**src/rtl/cpu_pkg.sv**
```systemverilog
// cpu_pkg: shared ARM32 pipeline constants, opcode classes and MEM-stage state type.
package cpu_pkg;
    localparam logic [31:0] NOP = 32'hE320F000;
    localparam logic [2:0] OPC_NOP   = 3'd0;
    localparam logic [2:0] OPC_DP    = 3'd1;
    localparam logic [2:0] OPC_LDR   = 3'd2;
    localparam logic [2:0] OPC_STR   = 3'd3;
    localparam logic [2:0] OPC_BR    = 3'd4;
    localparam logic [2:0] OPC_OTHER = 3'd5;
    typedef enum logic [0:0] {IDLE, ACCESS} mem_state_t;
endpackage

```
**src/rtl/memory_pipeline_unit_idecoder.sv**
```systemverilog
// idecoder: classifies an ARM32 instruction word into a coarse opcode class.
module idecoder
    import cpu_pkg::*;
(
    input  logic [31:0] instr_i,
    output logic [2:0]  opcode_o
);
    // Single data transfer is bits[27:26]=01 with L (bit 20) selecting load vs store
    always_comb begin
        opcode_o = instr_i == NOP                ? OPC_NOP :
                   instr_i[27:26] == 2'b01       ? (instr_i[20] ? OPC_LDR : OPC_STR) :
                   instr_i[27:26] == 2'b00       ? OPC_DP :
                   instr_i[27:25] == 3'b101      ? OPC_BR : OPC_OTHER;
    end
endmodule

```
**src/rtl/memory_pipeline_unit.sv**
```systemverilog
// memory_pipeline_unit: MEM stage with req/ack data-memory access, upstream stall and NOP bubbles.
// Optional forwarding outputs (fwd_valid/fwd_rd/fwd_data) are built when MEM_FWD_EN is defined.
module memory_pipeline_unit
    import cpu_pkg::*;
#(
    parameter int unsigned MAX_WAIT = 15
) (
    input  logic        clk,
    input  logic        rst_n,
    input  logic [31:0] instr_in,
    input  logic [31:0] alu_result_in,
    input  logic [31:0] store_data_in,
    output logic        mem_req,
    output logic        mem_we,
    output logic [31:0] mem_addr,
    output logic [31:0] mem_wdata,
    input  logic [31:0] mem_rdata,
    input  logic        mem_ack,
    output logic        stall_out,
    output logic [31:0] instr_out,
    output logic [31:0] wb_data_out,
    output logic        mem_err
`ifdef MEM_FWD_EN
    ,
    output logic        fwd_valid,
    output logic [3:0]  fwd_rd,
    output logic [31:0] fwd_data
`endif
);
    localparam int CW = $clog2(MAX_WAIT + 1);

    logic [31:0] instr_q, addr_q, sdata_q, instr_out_q, wb_q;
    logic [31:0] instr_out_d, wb_d;
    logic [CW-1:0] cnt_q, cnt_d;
    logic err_q, err_d;
    mem_state_t st_q, st_d;
    logic [2:0] opc;
    logic is_ldr, is_str, timeout;

    idecoder u_dec (.instr_i(instr_q), .opcode_o(opc));

    assign is_ldr    = opc == OPC_LDR;
    assign is_str    = opc == OPC_STR;
    assign mem_req   = is_ldr | is_str;
    assign mem_we    = is_str;
    assign mem_addr  = {addr_q[31:2], 2'b00};
    assign mem_wdata = sdata_q;
    // cnt_q counts request cycles already spent unacked; the MAX_WAIT-th one times out
    assign timeout   = mem_req & ~mem_ack & (st_q == ACCESS ? cnt_q >= CW'(MAX_WAIT - 1) : MAX_WAIT == 1);
    // A timed-out access releases the stall in its last cycle so the next instruction enters
    assign stall_out = mem_req & ~mem_ack & ~timeout;

    assign instr_out   = instr_out_q;
    assign wb_data_out = wb_q;
    assign mem_err     = err_q;

    always_comb begin
        st_d        = (mem_req && !mem_ack && !timeout) ? ACCESS : IDLE;
        cnt_d       = st_d == ACCESS ? cnt_q + CW'(1) : '0;
        instr_out_d = (!mem_req || mem_ack) ? instr_q : NOP;
        wb_d        = !mem_req ? addr_q : !mem_ack ? wb_q : is_ldr ? mem_rdata : addr_q;
        err_d       = err_q | timeout;
    end

    always_ff @(posedge clk or negedge rst_n) begin
        if (!rst_n) begin
            instr_q     <= NOP;
            addr_q      <= '0;
            sdata_q     <= '0;
            instr_out_q <= NOP;
            wb_q        <= '0;
            cnt_q       <= '0;
            err_q       <= 1'b0;
            st_q        <= IDLE;
        end else begin
            if (!stall_out) begin
                instr_q <= instr_in;
                addr_q  <= alu_result_in;
                sdata_q <= store_data_in;
            end
            instr_out_q <= instr_out_d;
            wb_q        <= wb_d;
            cnt_q       <= cnt_d;
            err_q       <= err_d;
            st_q        <= st_d;
        end
    end

`ifdef MEM_FWD_EN
    logic [2:0] out_opc;

    idecoder u_fwd_dec (.instr_i(instr_out_q), .opcode_o(out_opc));

    assign fwd_valid = out_opc == OPC_DP || out_opc == OPC_LDR;
    assign fwd_rd    = fwd_valid ? instr_out_q[15:12] : 4'd0;
    assign fwd_data  = wb_q;
`endif
endmodule
```
**config.mk**
```make
export PLATFORM = ihp-sg13g2
export DESIGN_NAME = memory_pipeline_unit
export DESIGN_NICKNAME = d
export VERILOG_FILES = /design/src/rtl/cpu_pkg.sv /design/src/rtl/memory_pipeline_unit_idecoder.sv /design/src/rtl/memory_pipeline_unit.sv
export SDC_FILE = /design/constraint.sdc
export NUM_CORES = 1
export LEC_CHECK = 0
export BUFFER_PORTS_ARGS = -buffer_cell sg13g2_buf_2
export CORE_ASPECT_RATIO = 1.25
export CORE_MARGIN = 20
export CORE_UTILIZATION = 51
export CTS_CLUSTER_SIZE = 6
export DETAILED_ROUTE_END_ITERATION = 12
export PLACE_DENSITY = 0.82
export SETUP_SLACK_MARGIN = 0.15
export SLEW_MARGIN = 20
export SYNTH_ARGS = -nofsm -noshare
export SYNTH_HDL_FRONTEND = slang
export SYNTH_HIERARCHICAL = 1
export SYNTH_SLANG_ARGS = --single-unit
export TNS_END_PERCENT = 50
```
**constraint.sdc**
```tcl
create_clock -name clk -period 1.5 [get_ports clk]
set_clock_uncertainty 0.05 [all_clocks]
set_input_delay 0 -clock clk [delete_from_list [all_inputs] [get_ports clk]]
set_output_delay 0 -clock clk [all_outputs]
set_load 0.005 [all_outputs]
```
==> run_results.csv, run 1 <==
group,metric,value,unit
logic_synthesis,synth-seq-cells,166,
final_layout,multi_input_area,0.00371,sq mm
cts,cts_max_level,5,
cts,cts.sinks,166,
routing,ant_nets,0,
sta,rsz0062_at_grt,"true",
final_layout,register_area,0.00814,sq mm
logic_synthesis,avgSynthCellArea,21.6,sq um
setup_path,critPathKind,"reg -> reg",
placed_design,placedCellCount,891,
min_path,hold_path_depth,3,
cts,clock_path_buffers,3,
routing,drtPass1Iterations,5,
logic_synthesis,seq_area_frac_synth,63.2,%
grt,first_global_vias,6604,
grt,grt_max_degree,17,
sta,slew_violations,0,
logic_synthesis,synth_area,0.0129,sq mm
routing,metal2_length,21800,um
min_path,hp-start,"alu_result_in[25]",
placed_design,placed_area,0.0155,sq mm
final_layout,area_growth,60.0,%
logic_synthesis,synth_top_area_share,63.2,%
flow_run,maxCapViolCount,0,
cts,insertion_delay,0.37,ns
final_layout,stdcell_count,1104,
final_layout,fillers,681,
routing,num_vias,6735,
final_layout,drive_gt1_share,35.1,%
setup_path,cp.required,1.66,ns
setup_path,cp-start-kind,"flip-flop",
power_and_ir_drop,netSwitchingPower,2.20,mW
floorplanning,io-pin-count,263,
floorplanning,row_count,46,
routing,wirelength,39200,um
setup_path,timing.rr.start,"instr_q[0]",
routing,remaining_drc_errors,0,
logic_synthesis,syn_inst,597,
power_and_ir_drop,ir_worst_vdd,16.4,mV
setup_path,path_cells,"nor4_2, nand4_1, nor4_2, a221oi_1, buf_4, buf_16, buf_16, buf_1, or2_1, o21ai_1, a221oi_1",
grt,grt_pass1_wl,53800,um
setup_path,critPathMaxStageDelay,0.19,ns
grt,overflow,0,
power_and_ir_drop,pwr_density_cell,603,mW/mm^2
logic_synthesis,ys_warn_count,4,
cts,tritoncts,"done",
setup_path,worstSetupEndpointType,"flip-flop",
sta,finalCritPeriodShare,119,%
grt,grt.metal4_usage,1.04,%
routing,drtIter0Drc,503,
floorplanning,dieHeight,218,um
power_and_ir_drop,combPwrFrac,10.7,%
power_and_ir_drop,power,12.4,mW
sta,fmax,561,MHz
min_path,min_path_type,"in -> reg",
power_and_ir_drop,internal_power,10.2,mW
sta,final.setup.tns,-5.31,ns
cts,cts-root-buf,"buf_8",
grt,antenna_found_initial,0,
power_and_ir_drop,p_seq_share,51.3,%
final_layout,diodes,0,
sta,fin_crit,1.78,ns
setup_path,reg2regPathDepth,11,
floorplanning,start_util,52.3,%
routing,viasPerCell,6.10,
logic_synthesis,synth.distinct_cells,28,
setup_path,cp_slowest_cell,"dfrbpq_2",
grt,grtUsagemetal2,35.2,%
logic_synthesis,synthTopCellsByArea,"dfrbpq_1 (63%), mux2_1 (14%), inv_1 (2.8%)",
sta,hold_slack,0.140,ns
floorplanning,taps,0,
setup_path,r2r_slack,-0.28,ns
power_and_ir_drop,power_leakage,525,nW
sta,maxSlewHeadroom,88.9,%
grt,grt_usage,12.3,%
placed_design,gp_congestion,0.614,
final_layout,nNetsFinal,1231,
placed_design,hpwl,22800,um
grt,grt_use_metal3,15.4,%
cts,clkTransAtPathRegs,0.03,ns
sta,fin_ws,-0.284,ns
setup_path,regToRegEndpoint,"wb_data_out[20]",
final_layout,final_area,0.0206,sq mm
power_and_ir_drop,clkPwrFrac,38.0,%
status,violations,"max-fanout violations, negative setup slack",
sta,drv_fanout,1,
setup_path,worstPathMaxFanout,5,
routing,wl_metal3,13800,um
grt,top_usage_layer,"Metal2",
routing,wl_metal4,3620,um
routing,post_drt_wl_per_cell,35.5,um
cts,cts_made_buffers,49,
sta,setup_viol,33,
status,status,"complete, but fails checks",
floorplanning,dieArea,0.0396,sq mm
power_and_ir_drop,switching_share,17.8,%
final_layout,fin_util,83.6,%
min_path,hold_path_end,"addr_q[25]",
placed_design,place.port_buffers,260,
logic_synthesis,synth_area_leader_cell,"dfrbpq_1",
floorplanning,core,0.0246,sq mm
placed_design,dp_slack,-0.216,ns
floorplanning,die_w,182,um
sta,finalHoldViolCount,0,
setup_path,arrival,1.95,ns
sta,worst_slew_pin_slew,0.279,ns
==> power by group through the flow <==
stage               logic [mW]  registers, mW  clock network (mW)
floorplan                0.377           6.37                   0
global placement         0.847           6.39                   0
detailed placement       0.870           6.40                   0
CTS                       1.15           6.36                4.64
global route              1.41           6.40                4.93
finish                    1.32           6.37                4.72
==> critical path, delay by kind of cell (launching register included) <==
family,cells,cell delay (ns)
buffers and inverters,4,0.34
flip-flops,1,0.19
AO/OA/AOI/OAI,3,0.44
AND/OR/NAND/NOR,4,0.62
==> kinds of logic after synthesis <==
family / Yosys count / synth area share (%)
flops: 166 / 63.2
xor+xnor: 3 / 0.338
compound gates: 67 / 5.80
simple gates: 129 / 8.92
other cells: 1 / 0.0564
buf+inv: 135 / 8.18
mux: 96 / 13.5
==> Yosys cell counts, drive strengths merged <==
master	number
o21ai	32
nand3	2
mux2	96
tielo	1
and4	2
nor2b	25
nor4	5
nor2	31
a221oi	20
nor3	3
buf	68
a21o	2
xnor2	2
nand2b	21
inv	67
dfrbpq	166
a22oi	13
xor2	1
and2	4
or2	32
nand2	3
nand4	1
==> cell usage in the layout (no fill, tap or decap), types with 32 or more instances in the layout <==
cell / n
buf_2: 271
dfrbpq_1: 163
dlygate4sd3_1: 130
mux2_1: 96
inv_1: 72
buf_1: 61
buf_8: 59
buf_16: 39
or2_1: 32
o21ai_1: 32
==> area by class of cell <==
| type | instances | area share [%] |
|---|---|---|
| Timing Repair Buffer | 519 | 33.0 |
| Inverter | 67 | 1.91 |
| Multi-Input combinational cell | 295 | 18.0 |
| Sequential cell | 166 | 39.5 |
| Tie cell | 2 | 0.0705 |
| Clock buffer | 49 | 7.30 |
| Clock inverter | 6 | 0.159 |
==> worst max-delay path by stage <==
| stage | startpoint | to | slack [ns] | cells after the start |
|---|---|---|---|---|
| global placement | instr_q[16] | wb_data_out[27] | -0.14 | 10 |
| CTS | instr_q[3] | wb_data_out[4] | -0.18 | 11 |
| floorplan | instr_q[16] | wb_data_out[22] | 0.19 | 10 |
| finish | instr_q[0] | wb_data_out[20] | -0.28 | 11 |
| detailed placement | instr_q[16] | wb_data_out[23] | -0.22 | 10 |
| global route | instr_q[0] | mem_we | -0.34 | 10 |
==> routing by layer <==
layer   part of all wire (%)  vias to the layer above
Metal4                   9.2                        0
Metal2                    56                     3216
Metal5                     0                        -
Metal1                     -                     3115
Metal3                    35                      404
==> state kept, by name (all words and copies together) (netlist names) <==
register / count
mem_err: 1
cnt_q: 4
instr_q: 32
wb_data_out: 32
mem_wdata: 32
st_q: 1
instr_out: 32
addr_q: 32
==> what timing repair did <==
| item | in CTS | in global routing |
|---|---|---|
| hold buffers | 130 | 0 |
| gates resized for setup | 44 | 79 |
| pin swaps | 15 | 20 |
| hold endpoints to repair | 137 | 0 |
| endpoints found under the setup margin | 140 | 152 |
| setup buffers | 17 | 11 |
(Power assumes the default switching activity.)
==> run 2, diff against run 1 <==
--- a/config.mk
+++ b/config.mk
@@ -11,7 +11,7 @@
 export CORE_UTILIZATION = 51
 export CTS_CLUSTER_SIZE = 6
 export DETAILED_ROUTE_END_ITERATION = 12
-export PLACE_DENSITY = 0.82
+export PLACE_DENSITY_LB_ADDON = 0.1
 export SETUP_SLACK_MARGIN = 0.15
 export SLEW_MARGIN = 20
 export SYNTH_ARGS = -nofsm -noshare
==> run 2 against run 1 <==
Effect of this change:
- combinational power is 11% lower
- largest cell class unchanged
- the run still ends with max-fanout violations, negative setup slack unresolved
- wire length is 17% lower
- clock-buffer cell count did not move
- final area fell by 4.3%
- sequential share of layout area is 1.8 points higher
- critical path type unchanged
- power fell by 2.1%
- global-route usage shrank 1.6 points
- first-iteration DRC count shrank 48%
- sequential cell count unchanged
- worst setup slack better by 0.22 ns
==> run_results.csv, run 2 (synthesis gave the netlist of run 1 again) <==
group,metric,value,unit
status,status,"complete, but fails checks",
status,violations,"max-fanout violations, negative setup slack",
sta,worst_slew_pin_slew,0.247,ns
routing,post_drt_wl_per_cell,29.9,um
cts,cts.sinks,166,
placed_design,gp_congestion,0.627,
sta,fmax,641,MHz
final_layout,nNetsFinal,1210,
setup_path,critPathMaxStageDelay,0.18,ns
setup_path,critPathTopFamily,"simple AND/OR/NAND/NOR gates",
sta,drv_fanout,1,
routing,ant_nets,0,
setup_path,worstPathMaxFanout,7,
setup_path,worstSetupEndpointType,"flip-flop",
sta,maxSlewHeadroom,90.1,%
final_layout,mostFrequentLayoutCells,"buf_2 (270), dfrbpq_1 (162), dlygate4sd3_1 (130)",
sta,rsz0062_at_grt,"true",
floorplanning,start_util,52.3,%
sta,slew_violations,0,
routing,wirelength,32400,um
cts,cts_made_buffers,49,
sta,setup_viol,10,
power_and_ir_drop,pwr_density_cell,616,mW/mm^2
floorplanning,taps,0,
placed_design,dp_slack,-0.0751,ns
grt,grt_pass1_wl,47700,um
grt,grt_max_degree,17,
grt,antenna_found_initial,0,
setup_path,cp.required,1.67,ns
grt,first_global_vias,6439,
sta,finalCritPeriodShare,104,%
cts,tritoncts,"done",
final_layout,area_growth,53.1,%
flow_run,maxCapViolCount,0,
power_and_ir_drop,power_leakage,534,nW
final_layout,fin_util,80.1,%
cts,clkTransAtPathRegs,0.03,ns
grt,overflow,0,
setup_path,cp-start-kind,"flip-flop",
floorplanning,die_w,182,um
floorplanning,core,0.0246,sq mm
floorplanning,dieArea,0.0396,sq mm
sta,fin_ws,-0.0604,ns
sta,finalHoldViolCount,0,
routing,viasPerCell,5.54,
placed_design,place.port_buffers,260,
setup_path,arrival,1.73,ns
power_and_ir_drop,ir_worst_vdd,13.5,mV
routing,num_vias,5999,
cts,cts-root-buf,"buf_8",
final_layout,layout_commonest_cell,"buf_2",
cts,cts_max_level,5,
cts,insertion_delay,0.37,ns
final_layout,diodes,0,
floorplanning,io-pin-count,263,
setup_path,cp.buffers_inverters,3,
min_path,min_path_type,"in -> reg",
floorplanning,dieHeight,218,um
grt,grt_usage,10.7,%
setup_path,critPathKind,"reg -> reg",
routing,remaining_drc_errors,0,
setup_path,path_cells,"nor4_2, nand4_1, nor4_2, a221oi_1, buf_4, buf_16, buf_16, or2_1, o21ai_1, a221oi_1",
sta,fin_crit,1.56,ns
floorplanning,row_count,46,
final_layout,drive_gt1_share,33.6,%
placed_design,hpwl,22900,um
routing,drtIter0Drc,264,
cts,clock_path_buffers,3,
routing,drtPass1Iterations,4,
setup_path,cp_slowest_cell,"dfrbpq_2",
## run 2: cell count changes in the layout (fill, tap and decap cells not counted), moves of 2 or more
cell      delta
buf_4        -5
buf_1        +6
buf_16      -16
nand2b_2     +2
nand2b_1     -2
buf_8        -5
## run 2: final timing paths
path,end,start,depth (start not counted),slack (ns)
min in group asynchronous,mem_wdata[10],rst_n,3,0.36
setup / recovery,wb_data_out[19],instr_q[16],10,-0.06
setup reg to reg,wb_data_out[19],instr_q[16],10,-0.06
hold reg to reg,cnt_q[0],cnt_q[0],1,0.24
hold / removal,addr_q[8],alu_result_in[8],3,0.14
max in group asynchronous,wb_data_out[26],rst_n,4,0.64
## run 2: cell type report
cell class                 instances  area, sq um
clock buffer                      49         1500
tie                                2         14.5
multi-input combinational        295         3730
timing repair buffer             498         5910
clock inverter                     6         32.7
fill                             837         4910
inverter                          67          377
sequential                       166         8140
## run 2: layer usage
layer   share of wire [%]  wire length (um)  GRT usage (%)
Metal5                  0                 0              0
Metal4                3.8              1220          0.438
Metal3                 42             13600           15.7
Metal2                 54             17500           28.1
## run 2: worst min-delay path: stages
cell and delay (ns):
dlygate4sd3_1 0.34, buf_2 0.07, mux2_1 0.08
## run 2: report_power, final
group / switching [mW] / internal, mW
Combinational: 0.448 / 0.731
Sequential: 0.131 / 6.24
Clock: 1.43 / 3.17
Total: 2.01 / 10.1
## run 2: repair_timing
item                                   CTS  global route
pin swaps                               17            20
resized for setup                       36            19
cloned                                   0             0
setup endpoints to repair               49            69
setup buffers                           11             4
hold buffers                           130             0
endpoints found under the hold margin  136             0
## run 2: metrics by stage
stage | power (mW) | hold WS, ns | std cells | area [sq um] | setup TNS (ns)
6_report | 12.1 | 0.142 | 1083 | 19700 | -0.189
3_3_place_gp | 7.24 | 0.142 | 883 | 15500 | 0
5_1_grt | 12.5 | 0.117 | 1083 | 19700 | -3.17
2_1_floorplan | 6.74 | 0.0470 | 598 | 12900 | 0
4_1_cts | 12.1 | 0.108 | 1079 | 19400 | -0.0157
3_5_place_dp | 7.26 | 0.143 | 883 | 15500 | -0.834
==> run 3, diff against run 2 <==
--- a/config.mk
+++ b/config.mk
@@ -9,10 +9,12 @@
 export CORE_ASPECT_RATIO = 1.25
 export CORE_MARGIN = 20
 export CORE_UTILIZATION = 51
+export CTS_CLUSTER_DIAMETER = 50
 export CTS_CLUSTER_SIZE = 6
 export DETAILED_ROUTE_END_ITERATION = 12
 export PLACE_DENSITY_LB_ADDON = 0.1
 export SETUP_SLACK_MARGIN = 0.15
+export SKIP_LAST_GASP = 1
 export SLEW_MARGIN = 20
 export SYNTH_ARGS = -nofsm -noshare
 export SYNTH_HDL_FRONTEND = slang
==> run 3 against run 2 <==
Effect of this change:
- the flow still finishes with violations (max-fanout violations, negative setup slack)
- die area unchanged
- first-iteration DRC count grew 3.8%
- worst setup slack worse by 0.018 ns
- clock power hardly changed
- non-clock buffer count decreased by 1
- wire length fell by 1.4%
- largest cell class unchanged
- largest power group unchanged
==> run_results.csv, run 3 (synthesis gave the netlist of run 1 again) <==
group,metric,value,unit
floorplanning,die_w,182,um
grt,grt_max_degree,17,
setup_path,critPathKind,"reg -> reg",
placed_design,gp_congestion,0.627,
cts,cts.sinks,166,
floorplanning,dieHeight,218,um
placed_design,hpwl,22900,um
min_path,hp-start,"store_data_in[13]",
final_layout,nNetsFinal,1209,
setup_path,crit_top_cell,"nor4_2",
placed_design,placed_area,0.0155,sq mm
placed_design,dp_slack,-0.0751,ns
grt,first_global_vias,6409,
cts,cts_max_level,5,
routing,post_drt_wl_per_cell,29.5,um
power_and_ir_drop,netSwitchingPower,1.99,mW
routing,drtPass1Iterations,4,
sta,finalHoldViolCount,0,
sta,slew_violations,0,
setup_path,cp_slowest_cell,"dfrbpq_2",
sta,drv_fanout,1,
final_layout,diodes,0,
setup_path,timing.rr.start,"instr_q[16]",
grt,grt_pass1_wl,47500,um
power_and_ir_drop,combPwrFrac,9.5,%
power_and_ir_drop,switching_share,16.4,%
setup_path,reg2regPathDepth,9,
floorplanning,start_util,52.3,%
setup_path,critPathLaunch,"instr_q[16]",
power_and_ir_drop,power_leakage,539,nW
grt,antenna_found_initial,0,
sta,fmax,633,MHz
setup_path,arrival,1.75,ns
routing,remaining_drc_errors,0,
sta,hold_slack,0.139,ns
floorplanning,row_count,46,
grt,grt_usage,10.6,%
floorplanning,io-pin-count,263,
final_layout,layout_commonest_cell,"buf_2",
routing,num_vias,5996,
setup_path,cp.required,1.67,ns
grt,overflow,0,
final_layout,fin_util,79.4,%
cts,cts-root-buf,"buf_8",
setup_path,worstSetupEndpointType,"flip-flop",
sta,setup_viol,6,
setup_path,worstPathMaxFanout,4,
floorplanning,taps,0,
final_layout,final_area,0.0196,sq mm
routing,ant_nets,0,
min_path,min_path_type,"in -> reg",
routing,wirelength,31900,um
min_path,hold_path_depth,3,
setup_path,cp-start-kind,"flip-flop",
sta,fin_crit,1.58,ns
setup_path,critPathMaxStageDelay,0.18,ns
final_layout,mostFrequentLayoutCells,"buf_2 (273), dfrbpq_1 (162), dlygate4sd3_1 (130)",
setup_path,r2r_slack,-0.08,ns
routing,viasPerCell,5.54,
sta,maxSlewHeadroom,90.6,%
cts,cts_made_buffers,49,
setup_path,cp.buffers_inverters,2,
sta,final.setup.tns,-0.140,ns
placed_design,place.port_buffers,260,
sta,finalCritPeriodShare,105,%
setup_path,critPathTopFamily,"simple AND/OR/NAND/NOR gates",
setup_path,path_cells,"nor4_2, nand4_1, nor4_2, a221oi_1, buf_4, nand2b_2, buf_8, o21ai_1, a22oi_1",
power_and_ir_drop,internal_power,10.1,mW
status,violations,"max-fanout violations, negative setup slack",
sta,fin_ws,-0.0787,ns
power_and_ir_drop,ir_worst_vdd,10.6,mV
cts,clock_path_buffers,3,
final_layout,stdcell_count,1082,
cts,insertion_delay,0.37,ns
floorplanning,dieArea,0.0396,sq mm
placed_design,placedCellCount,883,
setup_path,regToRegEndpoint,"wb_data_out[7]",
flow_run,maxCapViolCount,0,
floorplanning,core,0.0246,sq mm
power_and_ir_drop,power,12.1,mW
power_and_ir_drop,clkPwrFrac,37.9,%
power_and_ir_drop,p_seq_share,52.6,%
routing,drtIter0Drc,274,
status,status,"complete, but fails checks",
sta,worst_slew_pin_slew,0.234,ns
min_path,hold_path_end,"mem_wdata[13]",
sta,rsz0062_at_grt,"true",
power_and_ir_drop,pwr_density_cell,619,mW/mm^2
cts,tritoncts,"done",
final_layout,area_growth,51.9,%
final_layout,drive_gt1_share,33.7,%
cts,clkTransAtPathRegs,0.03,ns
[run 3: changes by cell type in the layout (fill, tap and decap cells not counted)]
cell / previous run / this run
buf_1: 67 / 66
buf_2: 270 / 273
nor2_1: 31 / 30
buf_16: 23 / 18
buf_8: 54 / 56
nor2_2: 0 / 1
[run 3: power by group through the flow]
stage / Combinational, mW / Sequential (mW) / Clock, mW
2_1_floorplan: 0.377 / 6.37 / 0
3_3_place_gp: 0.845 / 6.39 / 0
3_5_place_dp: 0.866 / 6.40 / 0
4_1_cts: 1.11 / 6.36 / 4.64
5_1_grt: 1.24 / 6.39 / 4.84
6_report: 1.15 / 6.37 / 4.59
[run 3: worst max path at each step]
stage | endpoint | slack (ns) | cells after the start
2_1_floorplan | wb_data_out[22] | 0.19 | 10
5_1_grt | wb_data_out[7] | -0.20 | 9
3_5_place_dp | wb_data_out[19] | -0.08 | 9
3_3_place_gp | wb_data_out[23] | 0.0006 | 9
6_report | wb_data_out[7] | -0.08 | 9
4_1_cts | mem_we | -0.007 | 8
[run 3: worst register-to-register path, stage by stage, from the launching register on]
cell	delay (ns)
dfrbpq_2	0.18
nor4_2	0.17
nand4_1	0.15
nor4_2	0.13
a221oi_1	0.11
buf_4	0.12
nand2b_2	0.16
buf_8	0.11
o21ai_1	0.13
a22oi_1	0.12
[run 3: per-layer routing]
layer / wire length, um / vias up / share of wire [%] / track usage (%)
Metal4: 968 / 0 / 3.0 / 0.191
Metal2: 17400 / 2783 / 55 / 28.0
Metal3: 13500 / 157 / 42 / 15.7
Metal5: 0 / - / 0 / 0
Metal1: - / 3056 / - / -
[run 3: repair_timing]
| item | CTS | global route |
|---|---|---|
| setup buffers | 11 | 3 |
| endpoints found under the hold margin | 136 | 0 |
| gates resized for setup | 24 | 23 |
| pin swaps | 12 | 16 |
| hold buffers | 130 | 0 |
| endpoints found under the setup margin | 49 | 82 |
[run 3: area by class of cell]
class                   instances  area (sq um)
multi-input cells             295          3730
clock buffers                  49          1500
fillers                       845          5070
clock inverters                 6          32.7
inverters                      67           377
tie cells                       2          14.5
flip-flops and latches        166          8140
repair buffers                497          5760
